File: src/rtl/serial_cmp_sequencer.sv
// MSB-first WIDTH-bit magnitude compare through one shared external 2-bit comparator,
// one slice per cycle with early exit; result held until res_ready, starts refused while busy.
module serial_cmp_sequencer #(
  parameter int WIDTH = 8  // even, >= 2
) (
  input  logic             clk,
  input  logic             rst_n,
  input  logic             start_valid,
  output logic             start_ready,
  input  logic [WIDTH-1:0] a_in,
  input  logic [WIDTH-1:0] b_in,
  output logic [1:0]       cmp_a,
  output logic [1:0]       cmp_b,
  input  logic             cmp_g,
  input  logic             cmp_e,
  input  logic             cmp_l,
  output logic             res_valid,
  input  logic             res_ready,
  output logic             g,
  output logic             e,
  output logic             l,
  output logic             err,
  output logic             busy
);

  localparam int NSLICE = WIDTH / 2;
  localparam int IW     = (NSLICE > 1) ? $clog2(NSLICE) : 1;
  localparam logic [IW-1:0] TOP_IDX = IW'(NSLICE - 1);

  typedef enum logic [1:0] {
    IDLE = 2'd0,
    RUN  = 2'd1,
    DONE = 2'd2
  } state_t;

  state_t           state;
  logic [WIDTH-1:0] a_reg;
  logic [WIDTH-1:0] b_reg;
  logic [IW-1:0]    idx;
  logic [2:0]       code;
  logic [IW-1:0]    idx_dec;

  assign code    = {cmp_g, cmp_e, cmp_l};
  assign idx_dec = idx - IW'(1);

  function automatic logic [1:0] slice_of(input logic [WIDTH-1:0] v, input logic [IW-1:0] i);
    return v[2*i +: 2];
  endfunction

  // cmp_a/cmp_b are registered one step ahead so the comparator sees the
  // current slice for the whole RUN cycle in which its answer is sampled.
  always_ff @(posedge clk) begin
    if (!rst_n) begin
      state       <= IDLE;
      a_reg       <= '0;
      b_reg       <= '0;
      idx         <= '0;
      cmp_a       <= 2'b00;
      cmp_b       <= 2'b00;
      start_ready <= 1'b1;
      res_valid   <= 1'b0;
      g           <= 1'b0;
      e           <= 1'b0;
      l           <= 1'b0;
      err         <= 1'b0;
      busy        <= 1'b0;
    end else begin
      case (state)
        IDLE: begin
          if (start_valid && start_ready) begin
            a_reg       <= a_in;
            b_reg       <= b_in;
            idx         <= TOP_IDX;
            cmp_a       <= slice_of(a_in, TOP_IDX);
            cmp_b       <= slice_of(b_in, TOP_IDX);
            start_ready <= 1'b0;
            busy        <= 1'b1;
            state       <= RUN;
          end
        end

        RUN: begin
          if (code == 3'b010 && idx != '0) begin
            idx   <= idx_dec;
            cmp_a <= slice_of(a_reg, idx_dec);
            cmp_b <= slice_of(b_reg, idx_dec);
          end else begin
            // A non-one-hot comparator code aborts the job with err only.
            g         <= (code == 3'b100);
            e         <= (code == 3'b010);
            l         <= (code == 3'b001);
            err       <= !(code inside {3'b100, 3'b010, 3'b001});
            res_valid <= 1'b1;
            cmp_a     <= 2'b00;
            cmp_b     <= 2'b00;
            state     <= DONE;
          end
        end

        DONE: begin
          if (res_ready) begin
            res_valid   <= 1'b0;
            g           <= 1'b0;
            e           <= 1'b0;
            l           <= 1'b0;
            err         <= 1'b0;
            busy        <= 1'b0;
            start_ready <= 1'b1;
            state       <= IDLE;
          end
        end

        default: begin
          state       <= IDLE;
          start_ready <= 1'b1;
          busy        <= 1'b0;
          res_valid   <= 1'b0;
          cmp_a       <= 2'b00;
          cmp_b       <= 2'b00;
        end
      endcase
    end
  end

endmodule

File: config.mk
export PLATFORM = ihp-sg13g2
export DESIGN_NAME = serial_cmp_sequencer
export DESIGN_NICKNAME = d
export VERILOG_FILES = /design/src/rtl/serial_cmp_sequencer.sv
export SDC_FILE = /design/constraint.sdc
export NUM_CORES = 1
export LEC_CHECK = 0
export BUFFER_PORTS_ARGS = -buffer_cell sg13g2_buf_2
export CAP_MARGIN = 20
export CORE_MARGIN = 20
export CORE_UTILIZATION = 35
export CTS_BUF_LIST = sg13g2_buf_16
export DETAILED_ROUTE_END_ITERATION = 16
export PLACE_DENSITY_LB_ADDON = 0.3
export REMOVE_ABC_BUFFERS = 1
export SYNTH_ARGS = -nofsm -noshare
export SYNTH_HDL_FRONTEND = slang
export SYNTH_SLANG_ARGS = --single-unit
File: constraint.sdc
create_clock -name clk -period 1.2 [get_ports clk]
set_input_delay 0.24 -clock clk [delete_from_list [all_inputs] [get_ports clk]]
set_output_delay 0.24 -clock clk [all_outputs]
set_load 0.01 [all_outputs]
* After elaboration in Yosys (flattened, before gate mapping) *
Cells that the tools add are included.

word-level totals
  logic and storage cells = 72
  output and inout bits = 11
  flip-flop bits (word level) = 31
  input bits = 23

operators by class
  shift-type cells = 2
  reduce and logical (&&, ||, !) cells = 15
  bitwise gates (word level) = 3
  mux-type cells = 29
  $add $sub $neg = 1
  equality and inequality tests = 9

operators with widths
  cell                   count
  $mux W2                9
  $pmux W2 S3            3
  $shiftx A8 B4 Y2       2
  $reduce_and A3 Y1      5
  $mux W1                9
  $pmux W1 S3            3
  $ne A2 B2 Y1 const B   4
  $pmux W1 S2            4
  $reduce_bool A2 Y1     3
  $pmux W2 S2            1
  $reduce_and A2 Y1      2
  $eq A3 B1 Y1 const B   1
  $eq A3 B2 Y1 const B   1
  $eq A3 B3 Y1 const B   1
  $not A1 Y1             3
  $reduce_bool A3 Y1     1
  $eq A2 B1 Y1 const B   1
  $eq A2 B2 Y1 const B   1
  $logic_and A1 B1 Y1    2
  $logic_not A2 Y1       1
  $sub A2 B1 Y2 const B  1
  $logic_not A1 Y1       1

* Depth between registers and ports, before layout *
Gate-level depths: netlist of run 1.

  word-level depth = 5
  gate-level depth with buffers = 6

* Least setup slack after synthesis of run 1 *
No wires, ideal clock.

  path type = register to register
  from = register state[0]
  to = register cmp_b[0]
  slack = 0.237 ns
  cell stages (with the launch flop) = 6
  arrival time = 0.842 ns
  data required time = 1.079 ns
  clock period less this slack = 0.963 ns
  path buffers = 1
  cell sequence = dfrbpq_1 buf_8 nor2b_2 nand4_1 o21ai_1 nor2b_1

on the way
  longest elaborated chain between the ends = 3
  elaborated cells on any way between the ends = 7

RTL lines
  what                                                         RTL line  RTL
  start: declaration                                           36        state_t state;
  start signal: assignment                                     54        state <= IDLE;
  start signal: assignment                                     78        state <= RUN;
  start signal: assignment                                     96        state <= DONE;
  $logic_not A2 Y1 or $eq A2 B2 Y1 (tied branches)             68        case (state)
  $ne A2 B2 Y1 (no source line) or $not A1 Y1 (tied branches)  -
  $reduce_and A2 Y1 (no source line)                           -
  end signal: assignment                                       75        cmp_b <= slice_of(b_in, TOP_IDX);
  end signal: assignment                                       86        cmp_b <= slice_of(b_reg, idx_dec);
  end: declaration                                             13        output logic [1:0] cmp_b,

Parallel ways exist; a longest one is shown, timed or not.
A chain may end at the register's enable or synchronous reset.

* Worst setup path after layout of run 1 *
  from = register state[1]
  to = register a_reg[5]

on the way
  longest elaborated chain between the ends = 2

RTL lines
  what                                RTL line  RTL
  $logic_not A2 Y1                    68
  $reduce_and A2 Y1 (no source line)  -
  end signal: assignment              71        a_reg <= a_in;
  end: declaration                    37        logic [WIDTH-1:0] a_reg;

Every way passes these cells.

==> results.toml, run 1 <==
[run_status]
status = "finished clean"

[finish]
drive_gt1_frac = 0.1754
layout_common_cells = "33 x buf_2, 27 x dfrbpq_1, 27 x tiehi"
finalInstanceArea_mm2 = 0.003262
n_antenna_cell = 0
mostFrequentLayoutCell = "buf_2"
final_cells = 228
area_growth_syn_to_layout_pct = 29.82
num-nets-final = 252

[power]
p_leak_nw = 227.9
ir_worst_vdd_mv = 8.808
power_density_mw_per_mm2 = 741.1

[clocking]
numCtsBuffers = 5
clock_latency_ps = 140
cts-root-buf = "buf_16"
postCtsHoldBufs = 0
max-clock-path-buffers = 2
cts_tree = "built"
path_clk_slew_ps = 20
htree_levels = 2
cts.sinks = 27

[drt]
vias = 1210
drc = 0
wl_per_cell_um = 20.94
firstDrtPassIters = 4
metal2Wirelength_um = 2537
drt.antenna.violating_nets = 0
wl_metal3_um = 2130
vias_per_cell = 5.307
routed_wirelength_um = 4775
routed-wl-metal4_um = 107
first_iter_violations = 57

[sta]
whs_ps = 274.2
worstMarginPinSlew_ps = 259.9
setup_viol = 0
period_share = 0.8990
drv_fanout = 0
slew_viol_final = 0
maxSlewHeadroom = 0.8964
finalClockSkew_ps = 3.526
post-route-min-period_ps = 1079
setup_ws_ps = 121.2
rsz0062_at_grt = "no"
fmax_mhz = 927.0
hold_viol_final = 0

[synthesis]
yosysSeqAreaShare = 0.5264
ys_ff_latch = 27
syn_inst = 157
synth_top_area_cell = "dfrbpq_1"
yosys_warnings = 1
synthTopCellsByArea = "dfrbpq_1 53%, a21oi_1 8.3%, o21ai_1 7.9%"
syn_area_per_cell_um2 = 16.01
synth_top_area_frac = 0.5264
synth_cell_types = 25
syn_area_mm2 = 0.002513

[floorplanning]
ioPinCount = 34
dieWidth_um = 124.7
dieArea_mm2 = 0.01556
start_util = 0.3747
tap-cell-count = 0
rows = 21
core_area_mm2 = 0.006706
die_h_um = 124.7

[critical_path]
crit_path_max_incr_delay_ps = 240
critPathCaptureType = "flop"
crit_slowest_cell = "dfrbpq_1"
crit_fanout = 8
cp-start-kind = "flop"
rr_endpoint = "a_reg[5]"
crit_type = "flop to flop"
worstReg2RegStart = "state[1]"
cp_data_required_time_ps = 1210
worstPathArrival_ps = 1090
rr_worst_depth = 5
critPathTopFamily = "simple AND/OR/NAND/NOR gates"
rrSetupSlack_ps = 120
cp.buffers_inverters = 1
path_cells = "nand3b_1 -> nor2_2 -> buf_1 -> nand2_1 -> a21oi_1"

[global_route]
track_usage = 0.04397
grt_max_degree = 9
antenna_found_initial = 0
grt_pass1_wl_um = 7639
grt_pass1_vias = 1288
gr-total-overflow = 0

[placement]
place_congestion = 0.4921
dp_hpwl_um = 3833
place_ws_ps = 38.26
portBuffers = 33
dp_cells = 222
placed_area_mm2 = 0.003026

[min_path]
hold_path_class = "input pin to flop"
holdCritStartpoint = "a_in[1]"
hold_end = "a_reg[1]"
min_path_cells = 3

[job]
drv_cap = 0
-- tightest hold or removal path, stage by stage --
cell	delay, ps
buf_2	60
nand2_1	30
a21oi_1	50
-- Yosys cell counts (all sizes together) --
master and count:
nor3 1, nor2b 8, inv 6, dfrbpq 27
a21o 2, o21ai 22, a22oi 4, nand3b 1
and3 2, tiehi 1, nand3 2, or2 1
nand2b 4, nor2 6, and4 1, mux2 3
or4 2, a221oi 3, buf 10, nand2 26
a21oi 23, nand4 2
-- where the power goes --
part / total, W / switching (W) / internal, W
Clock: 0.000862 / 0.000253 / 0.000609
Combinational: 0.000229 / 0.000129 / 0.0000998
Sequential: 0.00133 / 0.0000257 / 0.00130
-- through the flow --
step	power [W]	setup TNS [ps]	util
final	0.002418	0	0.4865
after global routing	0.002504	0	0.4865
after CTS	0.002437	0	0.4859
after detailed placement	0.001564	0	0.4513
after global placement	0.001562	0	0.4513
after floorplan	0.001460	-1091	-
-- layout make-up --
type,count,area (µm²)
clock buffers,5,226.8
clock inverters,1,5.443
fillers,419,3444
inverters,6,32.66
multi-input cells,113,1063
flip-flops and latches,27,1323
tie cells,27,196.0
repair buffers,49,415.5
-- metal layers --
layer / up-vias / part of all wire / global-route usage
Metal2: 507 / 0.53 / 0.1072
Metal4: 0 / 0.022 / 0.001505
Metal3: 17 / 0.45 / 0.07170
Metal5: - / 0 / 0
Metal1: 686 / - / -
-- cells by family (layout without fill, tap and decap cells) --
logic type | Yosys count | in the layout | synth area share
AO/OA/AOI/OAI | 54 | 54 | 0.2072
other | 1 | 27 | 0.002888
buffers and inverters | 16 | 61 | 0.04910
flip-flops | 27 | 27 | 0.5264
multiplexers | 3 | 3 | 0.02166
AND/OR/NAND/NOR | 56 | 56 | 0.1928
-- worst max-delay path by stage --
| stage | from | end | slack (ps) | cells past startpoint |
|---|---|---|---|---|
| 4_1_cts | state[1] | a_reg[5] | 50 | 5 |
| 6_report | state[1] | a_reg[5] | 120 | 5 |
| 3_5_place_dp | start_valid | a_reg[5] | 40 | 6 |
| 2_1_floorplan | state[1] | idx[0] | -120 | 4 |
| 3_3_place_gp | start_valid | a_reg[5] | 20 | 6 |
| 5_1_grt | state[0] | a_reg[4] | 20 | 6 |
-- what timing repair did --
action,CTS,global route
gates resized for setup,0,1
setup endpoints to repair,0,7
hold endpoints to repair,0,0
setup buffers,0,0
(Power assumes the default switching activity.)
==> run 2: changes to the inputs <==
--- a/config.mk
+++ b/config.mk
@@ -13,6 +13,8 @@
 export DETAILED_ROUTE_END_ITERATION = 16
 export PLACE_DENSITY_LB_ADDON = 0.3
 export REMOVE_ABC_BUFFERS = 1
+export SETUP_SLACK_MARGIN = 0.5
 export SYNTH_ARGS = -nofsm -noshare
 export SYNTH_HDL_FRONTEND = slang
 export SYNTH_SLANG_ARGS = --single-unit
+export TNS_END_PERCENT = 50
==> results.toml, run 2 (synthesis results as in run 1) <==
[run_status]
status = "finished clean"

[finish]
fin_util = 0.5216
num-nets-final = 269
final_cells = 245
layout_common_cells = "44 x buf_2, 27 x tiehi, 23 x dfrbpq_1"
ff_latch_area_mm2 = 0.001330
n_antenna_cell = 0
fillers = 401
area_growth_syn_to_layout_pct = 39.21
multi_input_area_mm2 = 0.001101
mostFrequentLayoutCell = "buf_2"
drive_gt1_frac = 0.2816

[critical_path]
cp-start-kind = "flop"
crit_fanout = 5
critPathCaptureType = "flop"
worstPathArrival_ps = 970
cp_data_required_time_ps = 1210
crit_type = "flop to flop"

[sta]
setup_viol = 0
drv_fanout = 0
setup_ws_ps = 243.9
whs_ps = 279.6
maxSlewHeadroom = 0.9319
worstMarginPinSlew_ps = 170.6
post-route-min-period_ps = 956.1
hold_viol_final = 0
finalClockSkew_ps = 3.231
slew_viol_final = 0
fmax_mhz = 1046
rsz0062_at_grt = "yes"
period_share = 0.7968

[power]
p_leak_nw = 218.7
ir_worst_vdd_mv = 9.835
switchingPower_w = 0.0004207
p_seq_frac = 0.539
power_density_mw_per_mm2 = 704.8
switching_share = 0.1706
power_w = 0.002466
pwr-share-comb = 0.112
cell_internal_pwr_w = 0.002045
power_frac_clock = 0.349

[drt]
drt.antenna.violating_nets = 0
wl_metal3_um = 2258
vias = 1293
routed_wirelength_um = 5209
firstDrtPassIters = 4
vias_per_cell = 5.278
metal2Wirelength_um = 2859
drc = 0
routed-wl-metal4_um = 90
wl_per_cell_um = 21.26
first_iter_violations = 70

[global_route]
gr-total-overflow = 0
antenna_found_initial = 0
grt_pass1_wl_um = 8056
grt_max_degree = 9
track_usage = 0.04612
grt_pass1_vias = 1341

[floorplanning]
ioPinCount = 34
start_util = 0.3747
die_h_um = 124.7
dieWidth_um = 124.7
rows = 21
dieArea_mm2 = 0.01556
tap-cell-count = 0
core_area_mm2 = 0.006706

[placement]
place_congestion = 0.4921
dp_cells = 222
place_ws_ps = 38.26
portBuffers = 33
dp_hpwl_um = 3833

[min_path]
hold_path_class = "input pin to flop"

[job]
drv_cap = 0

[clocking]
cts-root-buf = "buf_16"
numCtsBuffers = 5
htree_levels = 2
clock_latency_ps = 140
postCtsHoldBufs = 0
max-clock-path-buffers = 2
cts.sinks = 27
cts_tree = "built"
path_clk_slew_ps = 20
[run 2: metal layers]
metal	track usage	part of all wire	vias to the layer above
Metal1	-	-	719
Metal5	0	0	-
Metal3	0.07330	0.43	16
Metal2	0.1150	0.55	558
Metal4	0.001505	0.017	0
[run 2: path summary, 6_finish.rpt]
path              slack, ps        to  cells after the start      from
setup / recovery        240         e                      7  state[1]
hold / removal          280  b_reg[1]                      3   b_in[1]
setup reg to reg        240         e                      7  state[1]
hold reg to reg         290      busy                      2      busy
[run 2: through the flow]
step                      instance area [µm²]  setup TNS, ps
after detailed placement                 3026              0
final                                    3498              0
after global placement                   3026              0
after CTS                                3393              0
after global routing                     3498              0
after floorplan                          2611          -1091
[run 2: final cells by class]
cell class,count,share of cell area
sequential,27,0.3802
clock inverter,1,0.001556
inverter,6,0.009336
clock buffer,5,0.06483
timing repair buffer,66,0.1732
multi-input combinational,113,0.3148
tie,27,0.05602
[run 2: power by group through the flow]
stage                     logic [W]  registers, W  clock network [W]
after floorplan            0.000117       0.00134                  0
final                      0.000277       0.00133           0.000860
after CTS                  0.000253       0.00133           0.000880
after global placement     0.000228       0.00133                  0
after global routing       0.000305       0.00133           0.000916
after detailed placement   0.000228       0.00134                  0
[run 2: worst max-delay path, cell delays in order, from the launching register on]
cell and delay, ps:
dfrbpq_2 190, buf_2 80, nor2b_2 100, buf_1 100
and3_2 160, buf_1 90, nand2_2 60, a21oi_2 70
[run 2: timing repair]
action | CTS | global route
setup buffers | 12 | 5
setup endpoints to repair | 27 | 28
pin swaps | 12 | 9
resized for setup | 14 | 17
==> run 3: changes to the inputs <==
==> constraint.sdc (replaced) <==
create_clock -name clk -period 0.9 [get_ports clk]
set_input_delay 0.18 -clock clk [delete_from_list [all_inputs] [get_ports clk]]
set_output_delay 0.18 -clock clk [all_outputs]
set_load 0.01 [all_outputs]
==> results.toml, run 3 (synthesis results as in run 1) <==
[finish]
fin_util = 0.5709
n_antenna_cell = 0
num-nets-final = 279
ff_latch_area_mm2 = 0.001332
layout_common_cells = "41 x buf_2, 27 x tiehi, 24 x buf_1"
finalInstanceArea_mm2 = 0.003828
fillers = 369
multi_input_area_mm2 = 0.001227
mostFrequentLayoutCell = "buf_2"
area_growth_syn_to_layout_pct = 52.35
final_cells = 255
drive_gt1_frac = 0.3961

[clocking]
numCtsBuffers = 5
path_clk_slew_ps = 20
postCtsHoldBufs = 0
clock_latency_ps = 130
cts.sinks = 27
max-clock-path-buffers = 2
cts_tree = "built"
htree_levels = 2
cts-root-buf = "buf_16"

[min_path]
hold_end = "b_reg[2]"
min_path_cells = 3
hold_path_class = "input pin to flop"
holdCritStartpoint = "b_in[2]"

[power]
p_leak_nw = 207.9
power_w = 0.003386
power_density_mw_per_mm2 = 884.5
ir_worst_vdd_mv = 5.869

[run_status]
violations = "setup timing"
status = "complete, but fails checks"

[floorplanning]
start_util = 0.3747
tap-cell-count = 0
rows = 21
ioPinCount = 34
die_h_um = 124.7
dieArea_mm2 = 0.01556
dieWidth_um = 124.7
core_area_mm2 = 0.006706

[critical_path]
crit_path_max_incr_delay_ps = 170
worstPathArrival_ps = 900
cp_data_required_time_ps = 900
cp.buffers_inverters = 2
worstReg2RegStart = "state[1]"
rrSetupSlack_ps = -3
cp-start-kind = "flop"
crit_type = "flop to flop"
crit_fanout = 4
critPathTopFamily = "simple AND/OR/NAND/NOR gates"
critPathCaptureType = "flop"
rr_endpoint = "idx[0]"
path_cells = "buf_2 -> nor2b_2 -> buf_1 -> and3_1 -> nand2_1 -> a221oi_1"
crit_slowest_cell = "dfrbpq_1"
rr_worst_depth = 6

[drt]
drt.antenna.violating_nets = 0
wl_per_cell_um = 20.64
routed_wirelength_um = 5264
drc = 0
vias_per_cell = 5.212
first_iter_violations = 31
firstDrtPassIters = 4
vias = 1329

[sta]
fmax_mhz = 1107
setup_ws_ps = -3.460
worstMarginPinSlew_ps = 231.6
post-route-min-period_ps = 903.5
finalClockSkew_ps = 1.478
setup_viol = 1
maxSlewHeadroom = 0.9076
drv_fanout = 0
slew_viol_final = 0
hold_viol_final = 0
period_share = 1.004
fin_setup_tns_ps = -3.460
rsz0062_at_grt = "yes"

[global_route]
grt_max_degree = 9
track_usage = 0.04658
gr-total-overflow = 0
antenna_found_initial = 0
grt_pass1_wl_um = 8208
grt_pass1_vias = 1336

[placement]
placed_area_mm2 = 0.003222
portBuffers = 33
dp_cells = 243
dp_hpwl_um = 4091
place_congestion = 0.4959

[job]
drv_cap = 0
[run 3: cell types whose count changed in the layout (fill, tap and decap cells not counted), moves of 3 or more]
cell / before / now
buf_1: 18 / 24
a21oi_1: 19 / 8
a21oi_2: 4 / 15
buf_8: 2 / 8
buf_2: 44 / 41
nand2_2: 4 / 20
nand2_1: 22 / 6
[run 3: power by group]
| group | switching [W] | internal (W) | total (W) |
|---|---|---|---|
| Sequential | 0.0000317 | 0.00174 | 0.00177 |
| Combinational | 0.000226 | 0.000238 | 0.000464 |
| Clock | 0.000340 | 0.000812 | 0.00115 |
| Total | 0.000598 | 0.00279 | 0.00339 |
[run 3: routing by layer]
layer   wire length, µm  share of wire  track usage  up-vias
Metal1                -              -            -      742
Metal2             2993           0.57       0.1216      569
Metal3             2189           0.42      0.07102       18
Metal4               81          0.015            0        0
Metal5                0              0            0        -
[run 3: final cells by class]
type / instances / area share
timing repair buffer: 76 / 0.2114
inverter: 6 / 0.008531
clock inverter: 1 / 0.001422
clock buffer: 5 / 0.05924
multi-input combinational: 113 / 0.3204
tie: 27 / 0.05118
sequential: 27 / 0.3479
[run 3: repair_timing]
item / 4_1_cts / 5_1_grt
setup buffers: 2 / 4
pin swaps: 23 / 18
endpoints found under the setup margin: 38 / 38
gates cloned: 0 / 0
gates resized for setup: 26 / 36
[run 3: worst max-delay path by stage]
| stage | from | endpoint | slack (ps) | depth (start not counted) |
|---|---|---|---|---|
| floorplan | state[1] | idx[0] | -420 | 4 |
| global placement | start_valid | b_reg[4] | -60 | 6 |
| detailed placement | start_valid | b_reg[0] | -100 | 6 |
| CTS | state[1] | cmp_b[1] | 20 | 6 |
| global route | state[1] | cmp_b[1] | -60 | 6 |
| finish | state[1] | idx[0] | -3 | 6 |
[run 3: tightest hold or removal path, delay by kind of cell]
kind	cells	cell delay (ps)
and+or+nand+nor	1	30
buffers and inverters	1	60
AOI/OAI and AO/OA	1	40
[run 3: metrics by stage]
stage | hold WS [ps] | setup slack [ps]
6_report | 211.6 | -3.460
5_1_grt | 206.4 | -55.56
4_1_cts | 207.4 | 24.79
3_5_place_dp | 290.4 | -96.73
3_3_place_gp | 279.7 | -61.25
2_1_floorplan | 245.4 | -424.0
